Note: the PDK is modified. The flow below ran on IHP SG13G2 with a modified .lib file, in which the cells' delays, pin capacitances and power were randomly rescaled. The results are therefore not those of the original IHP SG13G2. The other PDK files (.lef, .gds, wire RC) are unchanged.

$ cat config.mk
export PLATFORM = ihp-sg13g2
export DESIGN_NAME = gift_manager
export DESIGN_NICKNAME = d
export VERILOG_FILES = /design/src/rtl/gift_manager.sv
export SDC_FILE = /design/constraint.sdc
export NUM_CORES = 1
export LEC_CHECK = 0
export BUFFER_PORTS_ARGS = -buffer_cell sg13g2_buf_2
export CORE_UTILIZATION = 37
export CTS_CLUSTER_DIAMETER = 50
export CTS_CLUSTER_SIZE = 5
export DETAILED_ROUTE_END_ITERATION = 12
export LIB_FILES = /design/modified/sg13g2_stdcell_typ_1p20V_25C.lib
export PLACE_DENSITY = 0.58
export REMOVE_ABC_BUFFERS = 1
export SYNTH_ARGS = -nofsm -noshare
export SYNTH_HDL_FRONTEND = slang
export SYNTH_SLANG_ARGS = --single-unit
$ cat constraint.sdc
create_clock -name clock -period 3.5 [get_ports clock]
set_input_delay 0 -clock clock [delete_from_list [all_inputs] [get_ports clock]]
set_output_delay 0 -clock clock [all_outputs]
set_load 0.05 [all_outputs]
$ cat src/rtl/gift_manager.sv
// Multi-slot power-up engine: spawns random gifts at broken bricks, drops them
// once per frame, and reports paddle catches to the game FSM one per cycle.
module gift_manager #(
  parameter int          N_SLOTS      = 4,
  parameter int          X_W          = 10,
  parameter int          SCREEN_H     = 480,
  parameter int          GIFT_W       = 16,
  parameter int          GIFT_H       = 8,
  parameter int          PD_W         = 64,
  parameter int          PD_H         = 10,
  parameter int          FALL_STEP    = 2,
  parameter int          SPAWN_THRESH = 8,
  parameter logic [15:0] SEED         = 16'hACE1
) (
  input  logic                   clock,
  input  logic                   reset,
  input  logic                   frame_tick,
  input  logic                   brick_hit,
  input  logic [X_W-1:0]         hit_x,
  input  logic [X_W-1:0]         hit_y,
  input  logic                   lost,
  input  logic [X_W-1:0]         paddle_x,
  input  logic [X_W-1:0]         paddle_y,
  output logic [N_SLOTS-1:0]     slot_active,
  output logic [3*N_SLOTS-1:0]   slot_kind,
  output logic [X_W*N_SLOTS-1:0] slot_x,
  output logic [X_W*N_SLOTS-1:0] slot_y,
  output logic                   catch_valid,
  output logic [2:0]             catch_kind
);

  typedef enum logic [1:0] {
    S_FREE   = 2'd0,
    S_FALL   = 2'd1,
    S_CAUGHT = 2'd2
  } slot_state_e;

  // Geometry is evaluated one bit wider than the coordinates so sums never wrap.
  localparam int            CW         = X_W + 1;
  localparam logic [CW-1:0] C_GIFT_W   = CW'(GIFT_W);
  localparam logic [CW-1:0] C_GIFT_H   = CW'(GIFT_H);
  localparam logic [CW-1:0] C_PD_W     = CW'(PD_W);
  localparam logic [CW-1:0] C_PD_H     = CW'(PD_H);
  localparam logic [CW-1:0] C_STEP     = CW'(FALL_STEP);
  localparam logic [CW-1:0] C_SCREEN_H = CW'(SCREEN_H);
  localparam logic [5:0]    C_THRESH   = 6'(SPAWN_THRESH);
  localparam logic [15:0]   LFSR_TAPS  = 16'hB400;

  slot_state_e    r_state [N_SLOTS];
  slot_state_e    w_state_n [N_SLOTS];
  logic [2:0]     r_kind [N_SLOTS];
  logic [2:0]     w_kind_n [N_SLOTS];
  logic [X_W-1:0] r_x [N_SLOTS];
  logic [X_W-1:0] w_x_n [N_SLOTS];
  logic [X_W-1:0] r_y [N_SLOTS];
  logic [X_W-1:0] w_y_n [N_SLOTS];

  logic [15:0]    r_lfsr;
  logic [15:0]    w_lfsr_n;
  logic           r_catch_valid;
  logic           w_catch_valid_n;
  logic [2:0]     r_catch_kind;
  logic [2:0]     w_catch_kind_n;

  logic                 w_spawn_req;
  logic [N_SLOTS-1:0]   w_spawn_gnt;
  logic [N_SLOTS-1:0]   w_report_gnt;
  logic [CW-1:0]        w_y_step [N_SLOTS];
  logic [N_SLOTS-1:0]   w_hit_paddle;
  logic [N_SLOTS-1:0]   w_hit_floor;

  // Right-shifting Galois LFSR; a nonzero seed keeps it off the all-zero state.
  always_comb begin
    w_lfsr_n = {1'b0, r_lfsr[15:1]} ^ (r_lfsr[0] ? LFSR_TAPS : 16'h0000);
  end

  always_comb begin
    for (int i = 0; i < N_SLOTS; i++) begin
      w_y_step[i]     = {1'b0, r_y[i]} + C_STEP;
      w_hit_paddle[i] = ({1'b0, r_x[i]} < ({1'b0, paddle_x} + C_PD_W)) &&
                        (({1'b0, r_x[i]} + C_GIFT_W) > {1'b0, paddle_x}) &&
                        (w_y_step[i] < ({1'b0, paddle_y} + C_PD_H)) &&
                        ((w_y_step[i] + C_GIFT_H) > {1'b0, paddle_y});
      w_hit_floor[i]  = (w_y_step[i] + C_GIFT_H) >= C_SCREEN_H;
    end
  end

  // One-hot grants: lowest FREE slot takes a spawn, lowest CAUGHT slot reports.
  always_comb begin
    logic spawn_taken;
    logic report_taken;
    w_spawn_req  = brick_hit && !lost && ({1'b0, r_lfsr[4:0]} < C_THRESH);
    w_spawn_gnt  = '0;
    w_report_gnt = '0;
    spawn_taken  = 1'b0;
    report_taken = 1'b0;
    for (int i = 0; i < N_SLOTS; i++) begin
      if (!spawn_taken && r_state[i] == S_FREE) begin
        w_spawn_gnt[i] = w_spawn_req;
        spawn_taken    = 1'b1;
      end
      if (!report_taken && r_state[i] == S_CAUGHT) begin
        w_report_gnt[i] = 1'b1;
        report_taken    = 1'b1;
      end
    end
  end

  // NOTE: every output of this block is given a default before any branch, so no latches are inferred.
  always_comb begin
    w_catch_valid_n = 1'b0;
    w_catch_kind_n  = r_catch_kind;
    for (int i = 0; i < N_SLOTS; i++) begin
      w_state_n[i] = r_state[i];
      w_kind_n[i]  = r_kind[i];
      w_x_n[i]     = r_x[i];
      w_y_n[i]     = r_y[i];
      if (lost) begin
        w_state_n[i] = S_FREE;
      end else begin
        case (r_state[i])
          S_FREE: begin
            if (w_spawn_gnt[i]) begin
              w_state_n[i] = S_FALL;
              w_kind_n[i]  = r_lfsr[7:5];
              w_x_n[i]     = hit_x;
              w_y_n[i]     = hit_y;
            end
          end
          S_FALL: begin
            if (frame_tick) begin
              if (w_hit_paddle[i]) begin
                w_state_n[i] = S_CAUGHT;
                w_y_n[i]     = w_y_step[i][X_W-1:0];
              end else if (w_hit_floor[i]) begin
                w_state_n[i] = S_FREE;
              end else begin
                w_y_n[i]     = w_y_step[i][X_W-1:0];
              end
            end
          end
          S_CAUGHT: begin
            if (w_report_gnt[i]) begin
              w_state_n[i]    = S_FREE;
              w_catch_valid_n = 1'b1;
              w_catch_kind_n  = r_kind[i];
            end
          end
          default: w_state_n[i] = S_FREE;
        endcase
      end
    end
  end

  // NOTE: the per-slot arrays are a handful of flops, not a RAM, so they take the reset like any register.
  always_ff @(posedge clock) begin
    if (reset) begin
      r_lfsr        <= SEED;
      r_catch_valid <= 1'b0;
      r_catch_kind  <= 3'd0;
      for (int i = 0; i < N_SLOTS; i++) begin
        r_state[i] <= S_FREE;
        r_kind[i]  <= 3'd0;
        r_x[i]     <= '0;
        r_y[i]     <= '0;
      end
    end else begin
      // NOTE: non-blocking assignments so every flop samples pre-edge values.
      r_lfsr        <= w_lfsr_n;
      r_catch_valid <= w_catch_valid_n;
      r_catch_kind  <= w_catch_kind_n;
      for (int i = 0; i < N_SLOTS; i++) begin
        r_state[i] <= w_state_n[i];
        r_kind[i]  <= w_kind_n[i];
        r_x[i]     <= w_x_n[i];
        r_y[i]     <= w_y_n[i];
      end
    end
  end

  for (genvar g = 0; g < N_SLOTS; g++) begin : g_pack
    assign slot_active[g]          = (r_state[g] == S_FALL);
    assign slot_kind[3*g +: 3]     = r_kind[g];
    assign slot_x[X_W*g +: X_W]    = r_x[g];
    assign slot_y[X_W*g +: X_W]    = r_y[g];
  end

  assign catch_valid = r_catch_valid;
  assign catch_kind  = r_catch_kind;

endmodule

$ cat ihp-sg13g2_excerpts/config.mk
# Some lines of ihp-sg13g2/config.mk
# The design's config.mk overrides what is set with ?=.
export DONT_USE_CELLS += \
sg13g2_lgcp_1 \
sg13g2_sighold \
sg13g2_slgcp_1 \
sg13g2_dfrbp_2
export MIN_ROUTING_LAYER    ?= Metal2
export MAX_ROUTING_LAYER    ?= Metal5
$ cat ihp-sg13g2_excerpts/tech.lef
# Some lines of ihp-sg13g2/lef/sg13g2_tech.lef
LAYER Metal1
  TYPE ROUTING ;
  DIRECTION HORIZONTAL ;
  PITCH 0.42 ;
  WIDTH 0.16 ;
END Metal1
LAYER Metal2
  TYPE ROUTING ;
  DIRECTION VERTICAL ;
  PITCH 0.48 ;
  WIDTH 0.20 ;
END Metal2
LAYER Metal3
  TYPE ROUTING ;
  DIRECTION HORIZONTAL ;
  PITCH 0.42 ;
  WIDTH 0.20 ;
END Metal3
LAYER Metal4
  TYPE ROUTING ;
  DIRECTION VERTICAL ;
  PITCH 0.48 ;
  WIDTH 0.20 ;
END Metal4
LAYER Metal5
  TYPE ROUTING ;
  DIRECTION HORIZONTAL ;
  PITCH 0.42 ;
  WIDTH 0.20 ;
END Metal5
# Some lines of ihp-sg13g2/lef/sg13g2_stdcell.lef
SITE CoreSite
  CLASS CORE ;
  SIZE 0.48 BY 3.78 ;
END CoreSite
$ cat ihp-sg13g2_excerpts/setRC.tcl
# Some lines of ihp-sg13g2/setRC.tcl
# kohm/um and pF/um, for estimates until the routed wires are extracted.
set_layer_rc -layer Metal2 -resistance 2.53519E-03 -capacitance 1.69121E-04
set_layer_rc -layer Metal3 -resistance 1.54329E-03 -capacitance 1.82832E-04
set_layer_rc -layer Metal4 -resistance 6.31424E-04 -capacitance 1.66454E-04
set_layer_rc -layer Metal5 -resistance 6.84051E-04 -capacitance 8.57431E-05
set_wire_rc -signal -resistance 2.07259E-03 -capacitance 1.73072E-04
set_wire_rc -clock -resistance 2.48603E-03 -capacitance 1.44812E-04
$ cat ihp-sg13g2_excerpts/modified/cells.lib
/* Modified .lib (not the original IHP SG13G2 values) */
/* An excerpt, not the whole library; the values are the modified ones that the flow read. It holds,
   for a selection of cell families, the type with the most instances after synthesis of the first
   run. Some cells of the worst setup path after synthesis of the first run are included. Delay
   tables are given for some arcs of that path, cut to the rows and columns near its slews and
   loads. Of an arc's conditions, only those that set its delay on the path are kept. The other
   tables are samples, cut to their first index points. Everything else is left out. */
/* /design/modified/sg13g2_stdcell_typ_1p20V_25C.lib (modified) */
library (sg13g2_stdcell_typ_1p20V_25C) {
  delay_model : table_lookup;
  capacitive_load_unit (1,pf);
  leakage_power_unit : "1pW";
  time_unit : "1ns";
  voltage_unit : "1V";
  input_threshold_pct_fall : 50;
  input_threshold_pct_rise : 50;
  nom_voltage : 1.2;
  output_threshold_pct_fall : 50;
  output_threshold_pct_rise : 50;
  slew_lower_threshold_pct_fall : 20;
  slew_lower_threshold_pct_rise : 20;
  slew_upper_threshold_pct_fall : 80;
  slew_upper_threshold_pct_rise : 80;
  power_lut_template (POWER_7x7ds1) {
    variable_1 : input_transition_time;
    variable_2 : total_output_net_capacitance;
  }
  lu_table_template (TIMING_DELAY_7x7ds1) {
    variable_1 : input_net_transition;
    variable_2 : total_output_net_capacitance;
  }
  power_lut_template (passive_POWER_7x1ds1) {
    variable_1 : input_transition_time;
  }
  cell (sg13g2_a21oi_1) {
    area : 9.072;
    cell_leakage_power : 116.767;
    pin (Y) {
      direction : "output";
      function : "!((A1*A2)+B1)";
      max_capacitance : 0.3;
      internal_power () {
        related_pin : "B1";
        rise_power (POWER_7x7ds1) {
          index_1 ("0.0186, 0.0966");
          index_2 ("0.001, 0.0234");
          values ( \
            "0.00313079, 0.00375545", \
            "0.0030478, 0.00340801" \
          );
        }
      }
    }
    pin (A1) {
      direction : "input";
      capacitance : 0.00337559;
      rise_capacitance : 0.00334423;
      fall_capacitance : 0.00340695;
    }
    pin (A2) {
      direction : "input";
      capacitance : 0.00341543;
      rise_capacitance : 0.00346732;
      fall_capacitance : 0.00336354;
    }
    pin (B1) {
      direction : "input";
      capacitance : 0.00322368;
      rise_capacitance : 0.00330266;
      fall_capacitance : 0.00314472;
    }
  }
  cell (sg13g2_a221oi_1) {
    area : 14.5152;
    pin (Y) {
      direction : "output";
      function : "!((A1*A2)+(B1*B2)+C1)";
      max_capacitance : 0.3;
      timing () {
        related_pin : "B1";
        timing_sense : negative_unate;
        timing_type : combinational;
        when : "(A1 * !A2 * B2 * !C1)";
        cell_rise (TIMING_DELAY_7x7ds1) {
          index_1 ("0.174, 0.3294, 0.6408");
          index_2 ("0.001, 0.0234, 0.039");
          values ( \
            "0.15716, 0.390628, 0.544362", \
            "0.188631, 0.446531, 0.603418", \
            "0.230285, 0.543389, 0.714274" \
          );
        }
      }
    }
    pin (A1) {
      direction : "input";
      capacitance : 0.00332254;
      rise_capacitance : 0.0032942;
      fall_capacitance : 0.00335087;
    }
    pin (A2) {
      direction : "input";
      capacitance : 0.00336277;
      rise_capacitance : 0.00341685;
      fall_capacitance : 0.00330869;
    }
    pin (B1) {
      direction : "input";
      capacitance : 0.00327547;
      rise_capacitance : 0.00326616;
      fall_capacitance : 0.00328479;
    }
    pin (B2) {
      direction : "input";
      capacitance : 0.00338306;
      rise_capacitance : 0.00345548;
      fall_capacitance : 0.00331065;
    }
    pin (C1) {
      direction : "input";
      capacitance : 0.00319861;
      rise_capacitance : 0.00328537;
      fall_capacitance : 0.00311184;
    }
  }
  cell (sg13g2_and2_1) {
    area : 9.072;
    cell_leakage_power : 115.592;
    pin (X) {
      direction : "output";
      function : "(A*B)";
      max_capacitance : 0.3;
      timing () {
        related_pin : "A";
        timing_sense : positive_unate;
        timing_type : combinational;
        cell_rise (TIMING_DELAY_7x7ds1) {
          index_1 ("0.0186, 0.0966");
          index_2 ("0.001, 0.0234, 0.039");
          values ( \
            "0.0934795, 0.190466, 0.252087", \
            "0.138867, 0.237225, 0.29874" \
          );
        }
      }
    }
    pin (A) {
      direction : "input";
      capacitance : 0.00216118;
      rise_capacitance : 0.00216271;
      fall_capacitance : 0.00215963;
    }
    pin (B) {
      direction : "input";
      capacitance : 0.0021557;
      rise_capacitance : 0.00220107;
      fall_capacitance : 0.00211033;
    }
  }
  cell (sg13g2_buf_1) {
    area : 7.2576;
    cell_leakage_power : 118.039;
    pin (X) {
      direction : "output";
      function : "A";
      max_capacitance : 0.3;
    }
    pin (A) {
      direction : "input";
      capacitance : 0.00219549;
      rise_capacitance : 0.00222395;
      fall_capacitance : 0.00216703;
    }
  }
  cell (sg13g2_buf_16) {
    area : 45.36;
    pin (X) {
      direction : "output";
      function : "A";
      max_capacitance : 4.8;
      timing () {
        related_pin : "A";
        timing_sense : positive_unate;
        timing_type : combinational;
        cell_rise (TIMING_DELAY_7x7ds1) {
          index_1 ("0.0186, 0.0966, 0.174, 0.3294, 0.6408, 1.263");
          index_2 ("0.001, 0.3744");
          values ( \
            "0.0688426, 0.159829", \
            "0.11514, 0.207594", \
            "0.145172, 0.240106", \
            "0.188844, 0.289014", \
            "0.248866, 0.361624", \
            "0.329448, 0.461794" \
          );
        }
      }
    }
    pin (A) {
      direction : "input";
      capacitance : 0.0165384;
      rise_capacitance : 0.0168157;
      fall_capacitance : 0.0162611;
    }
  }
  cell (sg13g2_dfrbpq_1) {
    area : 48.9888;
    cell_leakage_power : 362.466;
    pin (Q) {
      direction : "output";
      function : "IQ";
      max_capacitance : 0.3;
      timing () {
        related_pin : "CLK";
        timing_sense : non_unate;
        timing_type : rising_edge;
        cell_rise (TIMING_DELAY_7x7ds1) {
          index_1 ("0.0186, 0.0966");
          index_2 ("0.0648, 0.108");
          values ( \
            "0.484908, 0.657049", \
            "0.53949, 0.711744" \
          );
        }
      }
    }
    pin (CLK) {
      direction : "input";
      capacitance : 0.00324053;
      rise_capacitance : 0.00347414;
      fall_capacitance : 0.00296797;
      internal_power () {
        rise_power (passive_POWER_7x1ds1) {
          index_1 ("0.0186, 0.0966, 0.174");
          values ( \
            "0.0135876, 0.0131124, 0.0131449" \
          );
        }
      }
    }
    pin (D) {
      direction : "input";
      capacitance : 0.00166096;
      rise_capacitance : 0.00164915;
      fall_capacitance : 0.00167277;
    }
    pin (RESET_B) {
      direction : "input";
      capacitance : 0.00595139;
      rise_capacitance : 0.00596301;
      fall_capacitance : 0.0059417;
    }
    ff (IQ,IQN) {
      clear : "RESET_B'";
      clocked_on : "CLK";
      next_state : "D";
    }
  }
  cell (sg13g2_inv_1) {
    area : 5.4432;
    cell_leakage_power : 84.4243;
    pin (Y) {
      direction : "output";
      function : "!(A)";
      max_capacitance : 0.3;
      timing () {
        related_pin : "A";
        timing_sense : negative_unate;
        timing_type : combinational;
        cell_rise (TIMING_DELAY_7x7ds1) {
          index_1 ("0.0186, 0.0966");
          index_2 ("0.001, 0.0234");
          values ( \
            "0.0273511, 0.112913", \
            "0.0529784, 0.169414" \
          );
        }
      }
    }
    pin (A) {
      direction : "input";
      capacitance : 0.0026954;
      rise_capacitance : 0.00274405;
      fall_capacitance : 0.00264677;
    }
  }
  cell (sg13g2_mux2_1) {
    area : 18.144;
    cell_leakage_power : 174.901;
    pin (X) {
      direction : "output";
      function : "(!S*A0)+(S*A1)";
      max_capacitance : 0.3;
      timing () {
        related_pin : "A0";
        timing_sense : positive_unate;
        timing_type : combinational;
        cell_rise (TIMING_DELAY_7x7ds1) {
          index_1 ("0.0186, 0.0966, 0.174");
          index_2 ("0.001, 0.0234, 0.039");
          values ( \
            "0.0730967, 0.138437, 0.179507", \
            "0.105955, 0.171603, 0.212762", \
            "0.128315, 0.194789, 0.236081" \
          );
        }
      }
    }
    pin (A0) {
      direction : "input";
      capacitance : 0.00247469;
      rise_capacitance : 0.00251248;
      fall_capacitance : 0.00243689;
    }
    pin (A1) {
      direction : "input";
      capacitance : 0.0025673;
      rise_capacitance : 0.00260494;
      fall_capacitance : 0.00252966;
    }
    pin (S) {
      direction : "input";
      capacitance : 0.00449478;
      rise_capacitance : 0.00453597;
      fall_capacitance : 0.00445359;
    }
  }
  cell (sg13g2_nand2_1) {
    area : 7.2576;
    cell_leakage_power : 51.1847;
    pin (Y) {
      direction : "output";
      function : "!(A*B)";
      max_capacitance : 0.3;
      internal_power () {
        related_pin : "B";
        rise_power (POWER_7x7ds1) {
          index_1 ("0.0186, 0.0966");
          index_2 ("0.001, 0.0234");
          values ( \
            "0.00324167, 0.00348686", \
            "0.00298816, 0.00326064" \
          );
        }
      }
    }
    pin (A) {
      direction : "input";
      capacitance : 0.00360741;
      rise_capacitance : 0.00365955;
      fall_capacitance : 0.00355528;
    }
    pin (B) {
      direction : "input";
      capacitance : 0.00372265;
      rise_capacitance : 0.00387004;
      fall_capacitance : 0.00357525;
    }
  }
  cell (sg13g2_nand3_1) {
    area : 9.072;
    pin (Y) {
      direction : "output";
      function : "!(A*B*C)";
      max_capacitance : 0.3;
      timing () {
        related_pin : "C";
        timing_sense : negative_unate;
        timing_type : combinational;
        cell_fall (TIMING_DELAY_7x7ds1) {
          index_1 ("0.0966, 0.174, 0.3294");
          index_2 ("0.001, 0.0234");
          values ( \
            "0.129313, 0.34907", \
            "0.155827, 0.390285", \
            "0.192268, 0.460869" \
          );
        }
      }
    }
    pin (A) {
      direction : "input";
      capacitance : 0.00359971;
      rise_capacitance : 0.00364467;
      fall_capacitance : 0.00355475;
    }
    pin (B) {
      direction : "input";
      capacitance : 0.00376186;
      rise_capacitance : 0.00389364;
      fall_capacitance : 0.00363009;
    }
    pin (C) {
      direction : "input";
      capacitance : 0.00372396;
      rise_capacitance : 0.00387531;
      fall_capacitance : 0.00357261;
    }
  }
  cell (sg13g2_nor2_1) {
    area : 7.2576;
    cell_leakage_power : 69.6557;
    pin (Y) {
      direction : "output";
      function : "!(A+B)";
      max_capacitance : 0.3;
    }
    pin (A) {
      direction : "input";
      capacitance : 0.00380085;
      rise_capacitance : 0.00376523;
      fall_capacitance : 0.00383647;
    }
    pin (B) {
      direction : "input";
      capacitance : 0.00364882;
      rise_capacitance : 0.00374096;
      fall_capacitance : 0.00355668;
    }
  }
  cell (sg13g2_nor2_2) {
    area : 10.8864;
    pin (Y) {
      direction : "output";
      function : "!(A+B)";
      max_capacitance : 0.3;
      timing () {
        related_pin : "A";
        timing_sense : negative_unate;
        timing_type : combinational;
        cell_rise (TIMING_DELAY_7x7ds1) {
          index_1 ("0.0186, 0.0966");
          index_2 ("0.001, 0.0234, 0.039, 0.0648");
          values ( \
            "0.0594858, 0.160367, 0.228856, 0.341624", \
            "0.0947194, 0.206716, 0.276407, 0.389814" \
          );
        }
      }
    }
    pin (A) {
      direction : "input";
      capacitance : 0.00725415;
      rise_capacitance : 0.007197;
      fall_capacitance : 0.0073113;
    }
    pin (B) {
      direction : "input";
      capacitance : 0.0070054;
      rise_capacitance : 0.0071889;
      fall_capacitance : 0.00682189;
    }
  }
  cell (sg13g2_o21ai_1) {
    area : 9.072;
    cell_leakage_power : 117.775;
    pin (Y) {
      direction : "output";
      function : "!((A1+A2)*B1)";
      max_capacitance : 0.3;
      timing () {
        related_pin : "A2";
        timing_sense : negative_unate;
        timing_type : combinational;
        cell_rise (TIMING_DELAY_7x7ds1) {
          index_1 ("0.0186, 0.0966");
          index_2 ("0.001, 0.0234");
          values ( \
            "0.100592, 0.372146", \
            "0.151184, 0.433426" \
          );
        }
      }
    }
    pin (A1) {
      direction : "input";
      capacitance : 0.00300068;
      rise_capacitance : 0.00308312;
      fall_capacitance : 0.00291824;
    }
    pin (A2) {
      direction : "input";
      capacitance : 0.00297313;
      rise_capacitance : 0.00313951;
      fall_capacitance : 0.00280676;
    }
    pin (B1) {
      direction : "input";
      capacitance : 0.00285657;
      rise_capacitance : 0.00293666;
      fall_capacitance : 0.00277648;
    }
  }
  cell (sg13g2_or2_1) {
    area : 9.072;
    cell_leakage_power : 78.1286;
    pin (X) {
      direction : "output";
      function : "(A+B)";
      max_capacitance : 0.3;
      timing () {
        related_pin : "A";
        timing_sense : positive_unate;
        timing_type : combinational;
        cell_rise (TIMING_DELAY_7x7ds1) {
          index_1 ("0.0186, 0.0966");
          index_2 ("0.001, 0.0234");
          values ( \
            "0.0721494, 0.156596", \
            "0.119719, 0.204836" \
          );
        }
      }
    }
    pin (A) {
      direction : "input";
      capacitance : 0.00303656;
      rise_capacitance : 0.00302494;
      fall_capacitance : 0.00304817;
    }
    pin (B) {
      direction : "input";
      capacitance : 0.00282546;
      rise_capacitance : 0.00288922;
      fall_capacitance : 0.00276168;
    }
  }
  cell (sg13g2_tiehi) {
    area : 7.2576;
    cell_leakage_power : 37.743;
    pin (L_HI) {
      direction : "output";
      function : "1";
    }
  }
  cell (sg13g2_xnor2_1) {
    area : 14.5152;
    cell_leakage_power : 264.883;
    pin (Y) {
      direction : "output";
      function : "!(A^B)";
      max_capacitance : 0.3;
      timing () {
        related_pin : "B";
        timing_sense : positive_unate;
        timing_type : combinational;
        when : "A";
        cell_fall (TIMING_DELAY_7x7ds1) {
          index_1 ("0.0186, 0.0966, 0.174");
          index_2 ("0.001, 0.0234");
          values ( \
            "0.0733787, 0.166454", \
            "0.106037, 0.201573", \
            "0.127243, 0.223959" \
          );
        }
      }
    }
    pin (A) {
      direction : "input";
      capacitance : 0.00489096;
      rise_capacitance : 0.00491983;
      fall_capacitance : 0.00486208;
    }
    pin (B) {
      direction : "input";
      capacitance : 0.00442683;
      rise_capacitance : 0.00444536;
      fall_capacitance : 0.0044083;
    }
  }
}
(results with the modified .lib)
## After elaboration in Yosys (flattened, before gate mapping)

Memory sizes are Yosys's and may differ from the RTL's.
Cells that the tools add are included.

- Register bits after elaboration: 20
- Bits of input ports: 45
- Memories kept: 4
- RAM bits: 100
- Output and inout bits: 100

Memories:

| name | depth | bits a word | read ports | clocked after Yosys merged registers in | write ports | line | RTL |
|---|---|---|---|---|---|---|---|
| r_x | 4 | 10 | 4 | 0 | 4 | 53 | `logic [X_W-1:0] r_x [N_SLOTS];` |
| r_y | 4 | 10 | 4 | 0 | 4 | 55 | `logic [X_W-1:0] r_y [N_SLOTS];` |
| r_kind | 4 | 3 | 4 | 0 | 4 | 51 | `logic [2:0] r_kind [N_SLOTS];` |
| r_state | 4 | 2 | 4 | 0 | 4 | 49 | `slot_state_e r_state [N_SLOTS];` |

- $add $sub $neg: 14
- Reduce and logical (&&, ||, !) cells: 31
- Mux-type cells: 133
- Bitwise operators: 17
- Eq/ne operators: 8
- Order comparisons: 21

Operators with widths:

| operator | number |
|---|---|
| two-way mux 10 bit | 40 |
| > comparator 11 x 10 -> 1 bit | 8 |
| two-way mux 3 bit | 28 |
| one-hot mux 10 bit (2 select lines) | 4 |
| two-way mux 2 bit | 28 |
| adder 10 x 2 -> 11 bit, second input constant | 4 |
| adder 10 x 5 -> 11 bit, second input constant | 4 |
| adder 11 x 4 -> 11 bit, second input constant | 4 |
| >= comparator 11 x 9 -> 1 bit, second input constant | 4 |
| less-than comparator 10 x 11 -> 1 bit | 4 |
| less-than comparator 11 bit | 4 |
| two-way mux 1 bit | 28 |
| one-hot mux 2 bit (3 select lines) | 4 |
| logical AND 1 bit | 20 |
| two-way mux 16 bit | 1 |
| OR 1 bit | 16 |
| XOR 15 x 16 -> 16 bit | 1 |
| adder 10 x 4 -> 11 bit, second input constant | 1 |
| adder 10 x 7 -> 11 bit, second input constant | 1 |
| equality test 2 x 1 -> 1 bit, second input constant | 4 |
| equality test 2 bit, second input constant | 4 |
| logical NOT 2 bit | 4 |
| logical NOT 1 bit | 7 |
| less-than comparator 5 x 4 -> 1 bit, second input constant | 1 |

## Depth between registers and ports, before layout

Gate-level depths: netlist of the first run.

- Depth in word-level cells: 15
- Depth in mapped cells: 17
- Mapped depth without buffers: 11

## Worst setup path before layout of the first run

No wires, ideal clock.

- Path kind: register to register
- Start: memory r_y[0][2]
- End: memory r_y[0][1]
- Stages on the path, launching flop included: 16
- Data arrival time: 3,126 ps
- Data required time: 3,286 ps
- Clock period less this slack: 3,340 ps
- Setup slack: 160 ps
- Path through: dfrbpq_1 buf_16 buf_16 nand4_1 buf_4 nor2_2 nand2_2 xnor2_1 o21ai_1 nand3_1 nand4_1 nand4_1 a221oi_1 buf_8 nand2_2 o21ai_1

RTL lines:

| what | line |
|---|---|
| start: declaration | 55 |

## Use of the excerpt's cells after synthesis of the first run

Cells by type:

| library cell | number | area (sq um) |
|---|---|---|
| nand2_1 | 272 | 1,974.1 |
| a21oi_1 | 180 | 1,633.0 |
| o21ai_1 | 176 | 1,596.7 |
| buf_1 | 159 | 1,154.0 |
| nor2_1 | 122 | 885.4 |
| dfrbpq_1 | 120 | 5,878.7 |
| inv_1 | 72 | 391.9 |
| a221oi_1 | 61 | 885.4 |
| nand3_1 | 51 | 462.7 |
| and2_1 | 29 | 263.1 |
| xnor2_1 | 28 | 406.4 |
| or2_1 | 23 | 208.7 |
| buf_16 | 9 | 408.2 |
| mux2_1 | 5 | 90.7 |
| nor2_2 | 5 | 54.4 |
| tiehi | 1 | 7.3 |
| other types (28) | 490 | 5,473.9 |
| all cells | 1,803 | 21,774.5 |

## Slew, load and delay along the worst setup path after synthesis of the first run

No wires, ideal clock.

- Path kind: register to register
- Launch clock arrival: 0.0000 ns

Arcs:

| library cell | pins | transitions | slew at the input (ns) | fanout | load (pF) | arc delay (ns) |
|---|---|---|---|---|---|---|
| dfrbpq_1 | CLK to Q | rise to rise | 0.0000 | 2 | 0.0668 | 0.4799 |
| buf_16 | A to X | rise to rise | 0.3990 | 4 | 0.0249 | 0.2089 |
| buf_16 | A to X | rise to rise | 0.0464 | 10 | 0.0382 | 0.0945 |
| nand4_1 | B to Y | rise to fall | 0.0304 | 1 | 0.0034 | 0.1476 |
| buf_4 | A to X | fall to fall | 0.1218 | 5 | 0.0204 | 0.1496 |
| nor2_2 | A to Y | fall to rise | 0.0418 | 7 | 0.0282 | 0.1952 |
| nand2_2 | B to Y | rise to fall | 0.2135 | 1 | 0.0044 | 0.1332 |
| xnor2_1 | B to Y | fall to fall | 0.0752 | 3 | 0.0089 | 0.1306 |
| o21ai_1 | A2 to Y | fall to rise | 0.0751 | 1 | 0.0039 | 0.1731 |
| nand3_1 | C to Y | rise to fall | 0.1418 | 2 | 0.0071 | 0.2070 |
| nand4_1 | A to Y | fall to rise | 0.1586 | 1 | 0.0039 | 0.1176 |
| nand4_1 | D to Y | rise to fall | 0.0924 | 4 | 0.0131 | 0.3205 |
| a221oi_1 | B1 to Y | fall to rise | 0.2952 | 1 | 0.0084 | 0.2657 |
| buf_8 | A to X | rise to rise | 0.2080 | 10 | 0.0352 | 0.1724 |
| nand2_2 | B to Y | rise to fall | 0.0483 | 8 | 0.0232 | 0.1457 |
| o21ai_1 | A1 to Y | fall to rise | 0.1266 | 1 | 0.0016 | 0.1845 |

- Data arrival time: 3.1260 ns
- Data required time: 3.2856 ns
- Setup slack: 0.1595 ns

(results with the modified .lib)
==> results by group, run 1 <==
Status
  – Outcome: complete, but fails checks
  – Failing checks: fanout limit

Drt
  – Metal4 routed WL: roughly 3300 µm
  – DRC: 0
  – Final WL: between 60000 and 70000 µm
  – Metal2 wire length: roughly 30000 µm
  – Total iterations of the first detailed-routing run: 5
  – Post-route ant nets: 0
  – Detailed-route wire length per cell: 29.3 µm
  – Drt via density: 6.35
  – DR top layer: Metal5
  – Vias: 13712
  – Routed wl Metal3: 29500 µm
  – Iteration-0 DRC Markers: a little under 900

Global route
  – First-pass GRT wire length: between 90000 and 100000 µm
  – GRT Total Usage: approximately a tenth
  – Pin count of the biggest net entering global routing: 17
  – Vias in the first global route: ~13000
  – Antenna violations before repair: 0
  – GR Overflow Total: 0

Clock tree
  – Clk sinks: 120
  – Worst-path clk slew: roughly 0.04 ns
  – H-tree depth: 5
  – Num CTS Buffers: 49
  – CTS tree: built
  – Clock latency reported for the late side of the worst-skew pair: roughly 0.48 ns
  – Root Driver: buf_8
  – Bufs on Longest Clock Path: 3

Logic synthesis
  – Dominant cell type by area after synthesis: dfrbpq_1
  – Count leader, synth: nand2_1
  – Warnings from Yosys: 1
  – Yosys top cell area share: 27.0%
  – Synth cell count leaders: nand2_1 (272), a21oi_1 (180), o21ai_1 (176)
  – Synth top area cells: dfrbpq_1 (27%), nand2_1 (9.1%), a21oi_1 (7.5%), o21ai_1 (7.3%), buf_1 (5.3%)
  – Prevailing post-synth register cell: dfrbpq_1
  – Post-synthesis sequential area ratio: 27.0%
  – Syn Std Cell Area: approximately 22000 µm²
  – Avg Cell Area, Syn: roughly 12 µm²
  – Unique masters post-synth: 44
  – Mapped Cells: between 1500 and 2000
  – Register bit total from synthesis: between 100 and 150

Run
  – Max-cap violations: 0

Final layout
  – Util after Layout: 44.0%
  – Share of layout cells above drive strength 1: around an eighth
  – Area Overhead vs Synth: 16.5%
  – Final nets: between 2000 and 2500
  – Finished Cell Area: approximately 25000 µm²
  – Ant diodes: 0

Power
  – Combinational Power Share: under 10%
  – Internal: approximately 4.1 mW
  – Sequential group share of total power: 46.0%
  – Net Sw Frac: between 15 and 20%
  – Total power draw: 5.03 mW
  – Clk network pwr share: between 40 and 50%
  – Leakage power: roughly 1500 nW
  – Psw: roughly 0.90 mW
  – Peak VDD IR: a little over 8 mV
  – Pwr per Cell Area: about 200 nW/µm²

Min path
  – HP Class: input port to flip-flop
  – Hold depth: 3

Worst setup path
  – Startpoint Class: flip-flop
  – Worst Path Max Fanout: 7
  – Worst Reg2Reg Path Length in Cells: 15
  – Crit path kind: flip-flop to flip-flop
  – Crit path DAT: roughly 3.7 ns
  – Worst EP required: 3.78 ns
  – Crit end category: flip-flop

Place
  – DP Area: 22900 µm²
  – Placer Congestion: 0.550
  – IO Port Bufs: about 140
  – Dpl hpwl: 50500 µm

Floorplan
  – Die Wd: 278 µm
  – IO Pins: between 100 and 150
  – Die height: about 280 µm
  – Die area: about 77000 µm²
  – Initial core utilization: about 38%
  – Core Rows: 63
  – Core Box Area: between 50000 and 60000 µm²
  – Tap cells: 0

STA
  – Final setup skew: between 0.01 and 0.015 ns
  – Fmax: 296 MHz
  – Setup TNS: 0 ns
  – Max-slew violations: 0
  – Number of failing hold endpoints at the final stage: 0
  – Minimum clock period: between 3 and 4 ns
  – Final setup fails: 0
  – Hold WS: between 0.02 and 0.03 ns
  – Worst slew pin tran: slightly below 0.5 ns
  – Pins over their fanout limit: 1
  – Final worst-path cycle share: a little over nine tenths
  – RSZ-0062 raised after global routing: true
  – Worst slew margin: around 80%
==> flip-flops by register name (all words and copies together), names as in the netlist <==
register and cells:
r_y 40, catch_kind 3, catch_valid 1, r_lfsr 16
r_x 40, r_state 8, r_kind 12
==> power by group through the flow <==
stage               clock [mW]  sequential [mW]  combinational, mW
floorplan                    0             2.35              0.245
global placement             0             2.34              0.436
detailed placement           0             2.34              0.439
CTS                       2.26             2.31              0.457
global route              2.34             2.32              0.507
finish                    2.24             2.32              0.469
==> cell type report <==
class / instances / area [µm²]
Clock buffer: 57 / 1620
Multi-Input combinational cell: 1355 / 12900
Tie cell: 120 / 871
Sequential cell: 120 / 5890
Fill cell: 3716 / 32200
Timing Repair Buffer: 430 / 3680
Inverter: 76 / 423
==> kinds of logic after synthesis <==
logic type / synth area share, %
DFF: 27.0
muxes: 0.508
and+or+nand+nor: 31.6
other: 0.0333
xor gates and xnor gates: 2.13
AOI/OAI and AO/OA: 24.4
buffers and inverters: 14.3
==> through the flow <==
step	worst slack [ns]	cells
CTS	0.00134	2126
detailed placement	-0.264	2039
finish	0.122	2158
floorplan	-0.626	1671
global placement	-0.0972	2039
global route	-0.0780	2158
==> placed cells by master, fill, tap and decap left out, types with 5 or more instances in the layout <==
cell type / count
nor2_1: 118
nor2b_1: 43
nand4_1: 42
a21o_1: 47
nor4_1: 21
dfrbpq_1: 114
buf_16: 16
dfrbpq_2: 6
xnor2_1: 28
and3_1: 9
a22oi_1: 52
o21ai_1: 176
nand2b_1: 72
mux2_1: 5
nand2_1: 269
nand3_1: 51
buf_4: 10
a21oi_1: 178
inv_1: 71
nand2_2: 10
nand3b_1: 7
and2_1: 27
a221oi_1: 61
nor4_2: 6
nor3_1: 56
nor2_2: 9
buf_8: 36
tiehi: 120
buf_2: 168
or2_1: 23
inv_2: 5
or4_1: 8
dlygate4sd3_1: 21
buf_1: 236
or3_1: 9
==> worst max-delay path, stage by stage, from the launching register on <==
cell and delay [ns]:
dfrbpq_2 0.30, buf_8 0.13, nor2_1 0.23, nor4_2 0.14, or4_1 0.42, nor4_2 0.28
nor4_2 0.17, buf_1 0.14, buf_1 0.09, a21oi_1 0.09, a221oi_1 0.08, a221oi_1 0.23
nor2_1 0.15, o21ai_1 0.31, buf_2 0.25, o21ai_1 0.16
==> worst paths after layout <==
path / start / end / slack [ns]
worst min register to register: r_lfsr[15] / r_lfsr[14] / 0.39
worst max register to register: r_y[2][2] / r_y[2][2] / 0.12
worst max-delay path: r_y[2][2] / r_y[2][2] / 0.12
worst min-delay path: hit_y[1] / r_y[1][1] / 0.03
==> layer usage <==
| layer | GRT usage, % | vias up |
|---|---|---|
| Metal1 | - | 6853 |
| Metal2 | 24.8 | 6323 |
| Metal3 | 17.8 | 529 |
| Metal4 | 0.352 | 7 |
| Metal5 | 0 | - |
==> what timing repair did <==
item | CTS | global route
endpoints found under the setup margin | 16 | 40
endpoints found under the hold margin | 66 | 0
hold buffers | 21 | 0
setup buffers | 9 | 32
pin swaps | 10 | 41
cloned | 0 | 0
gates resized for setup | 1 | 39
No activity file was read; power rests on OpenSTA's default activity.
==> run 2: changes to the inputs <==
- clock period: 3.5 -> 4.3 ns (I/O delays scaled with it)
(results with the modified .lib)
==> results by group, run 2 (synthesis gave the netlist of run 1 again) <==
Status
  – Outcome: complete, but fails checks
  – Failing checks: fanout limit

STA
  – Final setup fails: 0 (unchanged)
  – Worst slew margin: 72.0% (-8.2 points)
  – Final worst-path cycle share: 89.5% (-7.0 points)
  – Worst setup margin: 0.453 ns (+0.331 ns)
  – Number of failing hold endpoints at the final stage: 0 (unchanged)
  – Setup TNS: 0 ns (unchanged)
  – Hold WS: 0.0506 ns (+0.0246 ns)
  – Worst slew pin tran: 0.703 ns (+0.207 ns)
  – Final setup skew: 0.0251 ns (+0.0143 ns)
  – RSZ-0062 raised after global routing: false
  – Fmax: 260 MHz (-12%)
  – Max-slew violations: 0 (unchanged)
  – Minimum clock period: 3.85 ns (+0.469 ns)
  – Pins over their fanout limit: 1 (unchanged)

Clock tree
  – Root Driver: buf_8
  – Clk sinks: 120 (unchanged)
  – Bufs on Longest Clock Path: 3 (unchanged)
  – Clock latency reported for the late side of the worst-skew pair: 0.48 ns (about the same)
  – H-tree depth: 5 (unchanged)
  – Num CTS Buffers: 49 (unchanged)
  – CTS tree: built
  – Worst-path clk slew: 0.04 ns (about the same)

Drt
  – Detailed-route wire length per cell: 30.4 µm (+3.6%)
  – Final WL: 62800 µm (-0.77%)
  – DRC: 0 (unchanged)
  – Vias: 13445 (-1.9%)
  – Drt via density: 6.51 (+2.4%)
  – Total iterations of the first detailed-routing run: 7 (+2)
  – Post-route ant nets: 0 (unchanged)
  – Iteration-0 DRC Markers: 790 (-9.3%)
  – Metal2 wire length: 29500 µm (-3.0%)
  – Metal4 routed WL: 3060 µm (-6.8%)
  – Routed wl Metal3: 30100 µm (+2.0%)

Global route
  – First-pass GRT wire length: 93400 µm (-0.52%)
  – Vias in the first global route: 12979 (-1.5%)
  – Antenna violations before repair: 0 (unchanged)
  – GRT Total Usage: 10.5% (-0.037 points)
  – GR Overflow Total: 0 (unchanged)
  – Pin count of the biggest net entering global routing: 17 (unchanged)

Worst setup path
  – Startpoint Class: flip-flop
  – Crit path kind: flip-flop to flip-flop
  – Worst EP required: 4.55 ns (+0.77 ns)
  – Crit end category: flip-flop
  – Worst Path Max Fanout: 8 (+1)
  – Crit path DAT: 4.10 ns (+0.44 ns)

Power
  – Peak VDD IR: 4.44 mV (-47%)
  – Internal: 3.35 mW (-19%)
  – Sequential group share of total power: 46.2% (+0.2 points)
  – Psw: 0.722 mW (-20%)
  – Leakage power: 1480 nW (+1.1%)
  – Combinational Power Share: 9.2% (about the same)
  – Pwr per Cell Area: 166 nW/µm² (-16%)
  – Clk network pwr share: 44.6% (about the same)
  – Total power draw: 4.08 mW (-19%)
  – Net Sw Frac: 17.7% (-0.18 points)

Floorplan
  – IO Pins: 145 (unchanged)
  – Die Wd: 278 µm (unchanged)
  – Die height: 278 µm (unchanged)
  – Die area: 77100 µm² (unchanged)
  – Initial core utilization: 37.8% (unchanged)
  – Core Box Area: 57600 µm² (unchanged)
  – Core Rows: 63 (unchanged)
  – Tap cells: 0 (unchanged)

Final layout
  – Reg area: 5880 µm² (-0.18%)
  – Finished Cell Area: 24500 µm² (-3.4%)
  – Util after Layout: 42.5% (-1.5 points)
  – Share of layout cells above drive strength 1: 11.4% (-1.8 points)
  – Multi-input gate area in the final layout: 12800 µm² (-0.79%)
  – Top flop regs: r_x (40), r_y (40), r_lfsr (16)
  – Ant diodes: 0 (unchanged)
  – Leading cell type in the layout, fill and taps excluded: nand2_1
  – Most frequent cells in the layout: nand2_1 (272), a21oi_1 (180), o21ai_1 (176), buf_1 (169), buf_2 (146)
  – Filler cell count: 3798 (+2.2%)
  – Final nets: 2105 (-4.2%)
  – Final Non-Filler Cells: 2066 (-4.3%)
  – Area Overhead vs Synth: 12.5%

Run
  – Max-cap violations: 0 (unchanged)

Place
  – Dpl hpwl: 50600 µm (+0.29%)
  – Post-Place Worst Slack: 0.303 ns (+0.566 ns)
  – Placed Cells: 1986 (-2.6%)
  – IO Port Bufs: 144 (unchanged)
  – DP Area: 22500 µm² (-1.8%)
  – Placer Congestion: 0.553 (+0.58%)

Min path
  – HP Class: input port to flip-flop
## run 2: final cells by class
class	count	area share, %
Clock buffer	57	6.61
Timing Repair Buffer	338	11.9
Tie cell	120	3.55
Inverter	76	1.72
Sequential cell	120	24.0
Multi-Input combinational cell	1355	52.2
## run 2: repair_timing
item / CTS / global route
setup endpoints to repair: 0 / 10
hold buffers: 21 / 0
gates resized for setup: 0 / 2
endpoints found under the hold margin: 70 / 0
setup buffers: 0 / 2
## run 2: worst max-delay path, cell delays in order (launching register included)
cell      delay (ns)
dfrbpq_1        0.42
buf_1           0.28
a21oi_1         0.27
nor2_1          0.36
nand2b_1        0.48
nand2_1         0.17
a21oi_1         0.09
o21ai_1         0.38
o21ai_1         0.40
nand2_1         0.34
a21oi_1         0.19
nor4_1          0.22
## run 2: worst paths after layout
kind                                 from            end  slack (ns)  depth (start not counted)
worst max-delay path            r_y[3][2]  r_state[3][0]        0.45                         11
worst min register to register  r_lfsr[9]      r_lfsr[8]        0.39                          1
worst min-delay path                 lost  r_state[0][0]        0.05                          4
worst max register to register  r_y[3][2]  r_state[3][0]        0.45                         11
## run 2: metal layers
layer / track usage, % / part of all wire [%] / vias to the layer above
Metal1: - / - / 6664
Metal2: 24.1 / 47 / 6274
Metal3: 18.1 / 48 / 494
Metal4: 0.447 / 4.9 / 13
Metal5: 0 / 0.20 / -
## run 2: power by group through the flow
stage                     Combinational (mW)  Sequential (mW)  Clock [mW]
final                                  0.374             1.88        1.82
after global routing                   0.402             1.88        1.90
after CTS                              0.367             1.88        1.83
after detailed placement               0.352             1.90           0
after global placement                 0.351             1.90           0
after floorplan                        0.200             1.91           0
==> run 3: changes to the inputs <==
- clock period: 4.3 -> 4.5 ns (I/O delays scaled with it)
(results with the modified .lib)
==> results by group, run 3 (synthesis gave the netlist of run 1 again) <==
Power
  – Peak VDD IR: 4.12 mV (-7.1%)
  – Total power draw: 3.91 mW (-4.0%)
  – Leakage power: 1480 nW (+0.16%)
  – Pwr per Cell Area: 160 nW/µm² (-3.8%)

Final layout
  – Share of layout cells above drive strength 1: 11.5% (+0.028 points)
  – Util after Layout: 42.4% (-0.10 points)
  – Filler cell count: 3804 (+0.16%)
  – Final nets: 2100 (-0.24%)
  – Ant diodes: 0 (unchanged)
  – Area Overhead vs Synth: 12.2%
  – Most frequent cells in the layout: nand2_1 (271), a21oi_1 (180), o21ai_1 (176), buf_1 (165), buf_2 (148)
  – Leading cell type in the layout, fill and taps excluded: nand2_1
  – Top flop regs: r_x (40), r_y (40), r_lfsr (16)

Drt
  – Final WL: 63600 µm (+1.3%)
  – Vias: 13493 (+0.36%)
  – Iteration-0 DRC Markers: 972 (+23%)
  – Post-route ant nets: 0 (unchanged)
  – DRC: 0 (unchanged)
  – Total iterations of the first detailed-routing run: 5 (-2)
  – Drt via density: 6.55 (+0.60%)
  – Detailed-route wire length per cell: 30.9 µm (+1.6%)

Global route
  – GR Overflow Total: 0 (unchanged)
  – GRT Total Usage: 10.7% (+0.15 points)
  – Pin count of the biggest net entering global routing: 17 (unchanged)
  – Antenna violations before repair: 0 (unchanged)
  – Vias in the first global route: 13145 (+1.3%)
  – First-pass GRT wire length: 94600 µm (+1.2%)

Worst setup path
  – Worst reg2reg setup slack: 0.38 ns (-0.07 ns)
  – Largest stage delay on the critical path: 0.41 ns (-0.07 ns)
  – Worst Reg2Reg Path Length in Cells: 14 (+3)
  – CP dominant cell by count: buf_1
  – Slowest library cell on the worst path: dfrbpq_1
  – Worst-path cell chain: buf_1 > a21oi_2 > nor3_2 > or3_1 > a21oi_1 > nand2_1 > nand4_1 > nor3_1 > nand4_1 > buf_1 > a221oi_1 > buf_1 > a21o_1 > o21ai_1
  – Crit path kind: flip-flop to flip-flop
  – Worst Path Max Fanout: 8 (unchanged)
  – Startpoint Class: flip-flop
  – Crit path DAT: 4.36 ns (+0.26 ns)
  – Reg2reg start: r_y[0][2]
  – Worst EP required: 4.74 ns (+0.19 ns)
  – R2R Path End: r_y[0][7]
  – Crit end category: flip-flop

Floorplan
  – Core Rows: 63 (unchanged)
  – Core Box Area: 57600 µm² (unchanged)
  – Tap cells: 0 (unchanged)
  – Die Wd: 278 µm (unchanged)
  – Initial core utilization: 37.8% (unchanged)
  – Die area: 77100 µm² (unchanged)
  – IO Pins: 145 (unchanged)
  – Die height: 278 µm (unchanged)

STA
  – Number of failing hold endpoints at the final stage: 0 (unchanged)
  – Max-slew violations: 0 (unchanged)
  – Worst slew margin: 68.9% (-3.0 points)
  – Setup TNS: 0 ns (unchanged)
  – RSZ-0062 raised after global routing: false
  – Final worst-path cycle share: 91.5% (+2.1 points)
  – Minimum clock period: 4.12 ns (+0.272 ns)
  – Fmax: 243 MHz (-6.6%)
  – Final setup skew: 0.0132 ns (-0.0119 ns)
  – Worst slew pin tran: 0.779 ns (+0.0759 ns)
  – Hold WS: 0.0357 ns (-0.0149 ns)
  – Final setup fails: 0 (unchanged)
  – Pins over their fanout limit: 1 (unchanged)
  – Worst setup margin: 0.381 ns (-0.0725 ns)

Clock tree
  – Worst-path clk slew: 0.04 ns (about the same)
  – Root Driver: buf_8
  – Clk sinks: 120 (unchanged)
  – CTS tree: built
  – Num CTS Buffers: 49 (unchanged)
  – H-tree depth: 5 (unchanged)
  – Bufs on Longest Clock Path: 3 (unchanged)
  – Clock latency reported for the late side of the worst-skew pair: 0.48 ns (about the same)

Status
  – Outcome: complete, but fails checks
  – Failing checks: fanout limit

Min path
  – HP Class: input port to flip-flop
  – Worst Hold End: r_state[3][0]
  – Hold depth: 4 (unchanged)
  – Min-delay src: frame_tick

Place
  – Dpl hpwl: 50500 µm (-0.18%)
  – Post-Place Worst Slack: -0.0157 ns (-0.318 ns)
  – IO Port Bufs: 144 (unchanged)
  – Placer Congestion: 0.538 (-2.7%)

Run
  – Max-cap violations: 0 (unchanged)
run 3: cell count changes in the layout (fill, tap and decap cells not counted), sizes merged:
cell         previous run  this run
buf                   374       370
dlygate4sd3            21        20
run 3: metal layers:
layer,routed length (µm),vias up,track usage [%]
Metal1,-,6659,-
Metal2,29700,6279,24.5
Metal3,30000,535,18.2
Metal4,3610,20,0.587
Metal5,262,-,0
run 3: worst max path at each step:
stage                          from         to  slack [ns]  cells after the start
after global routing      r_y[0][2]  r_y[0][7]       0.004                     13
after global placement    r_y[0][2]  r_y[0][7]       -0.08                     13
final                     r_y[0][2]  r_y[0][7]        0.38                     14
after floorplan           r_y[0][3]  r_y[0][9]        0.37                     11
after CTS                 r_y[0][2]  r_y[0][9]        0.22                     13
after detailed placement  r_y[0][2]  r_y[0][9]       -0.02                     13
run 3: worst max-delay path, delay by kind of cell, from the launching register on:
family / cells / cell delay (ns)
flops: 1 / 0.41
compound gates: 5 / 0.94
simple gates: 6 / 1.72
buf+inv: 3 / 0.82
run 3: what timing repair did:
item,in CTS,in global routing
hold endpoints to repair,68,0
gates resized for setup,1,1
pin swaps,0,2
setup buffers,0,5
hold buffers,20,0
endpoints found under the setup margin,2,7
run 3: stage by stage:
step,instance area (µm²),cells
global placement,22400,1979
floorplan,19900,1671
CTS,24400,2056
global route,24400,2061
finish,24400,2061
detailed placement,22400,1979
run 3: power breakdown:
group | total, mW | internal, mW | switching, mW
registers | 1.80 | 1.79 | 0.00954
clock network | 1.76 | 1.27 | 0.492
logic | 0.353 | 0.145 | 0.208
total | 3.91 | 3.20 | 0.710
run 3: cell type report:
type / instances / area (µm²) / share of cell area, %
multi-input cells: 1355 / 12800 / 52.3
flip-flops and latches: 120 / 5880 / 24.0
repair buffers: 333 / 2870 / 11.7
clock buffers: 57 / 1620 / 6.63
tie cells: 120 / 871 / 3.56
inverters: 76 / 421 / 1.72
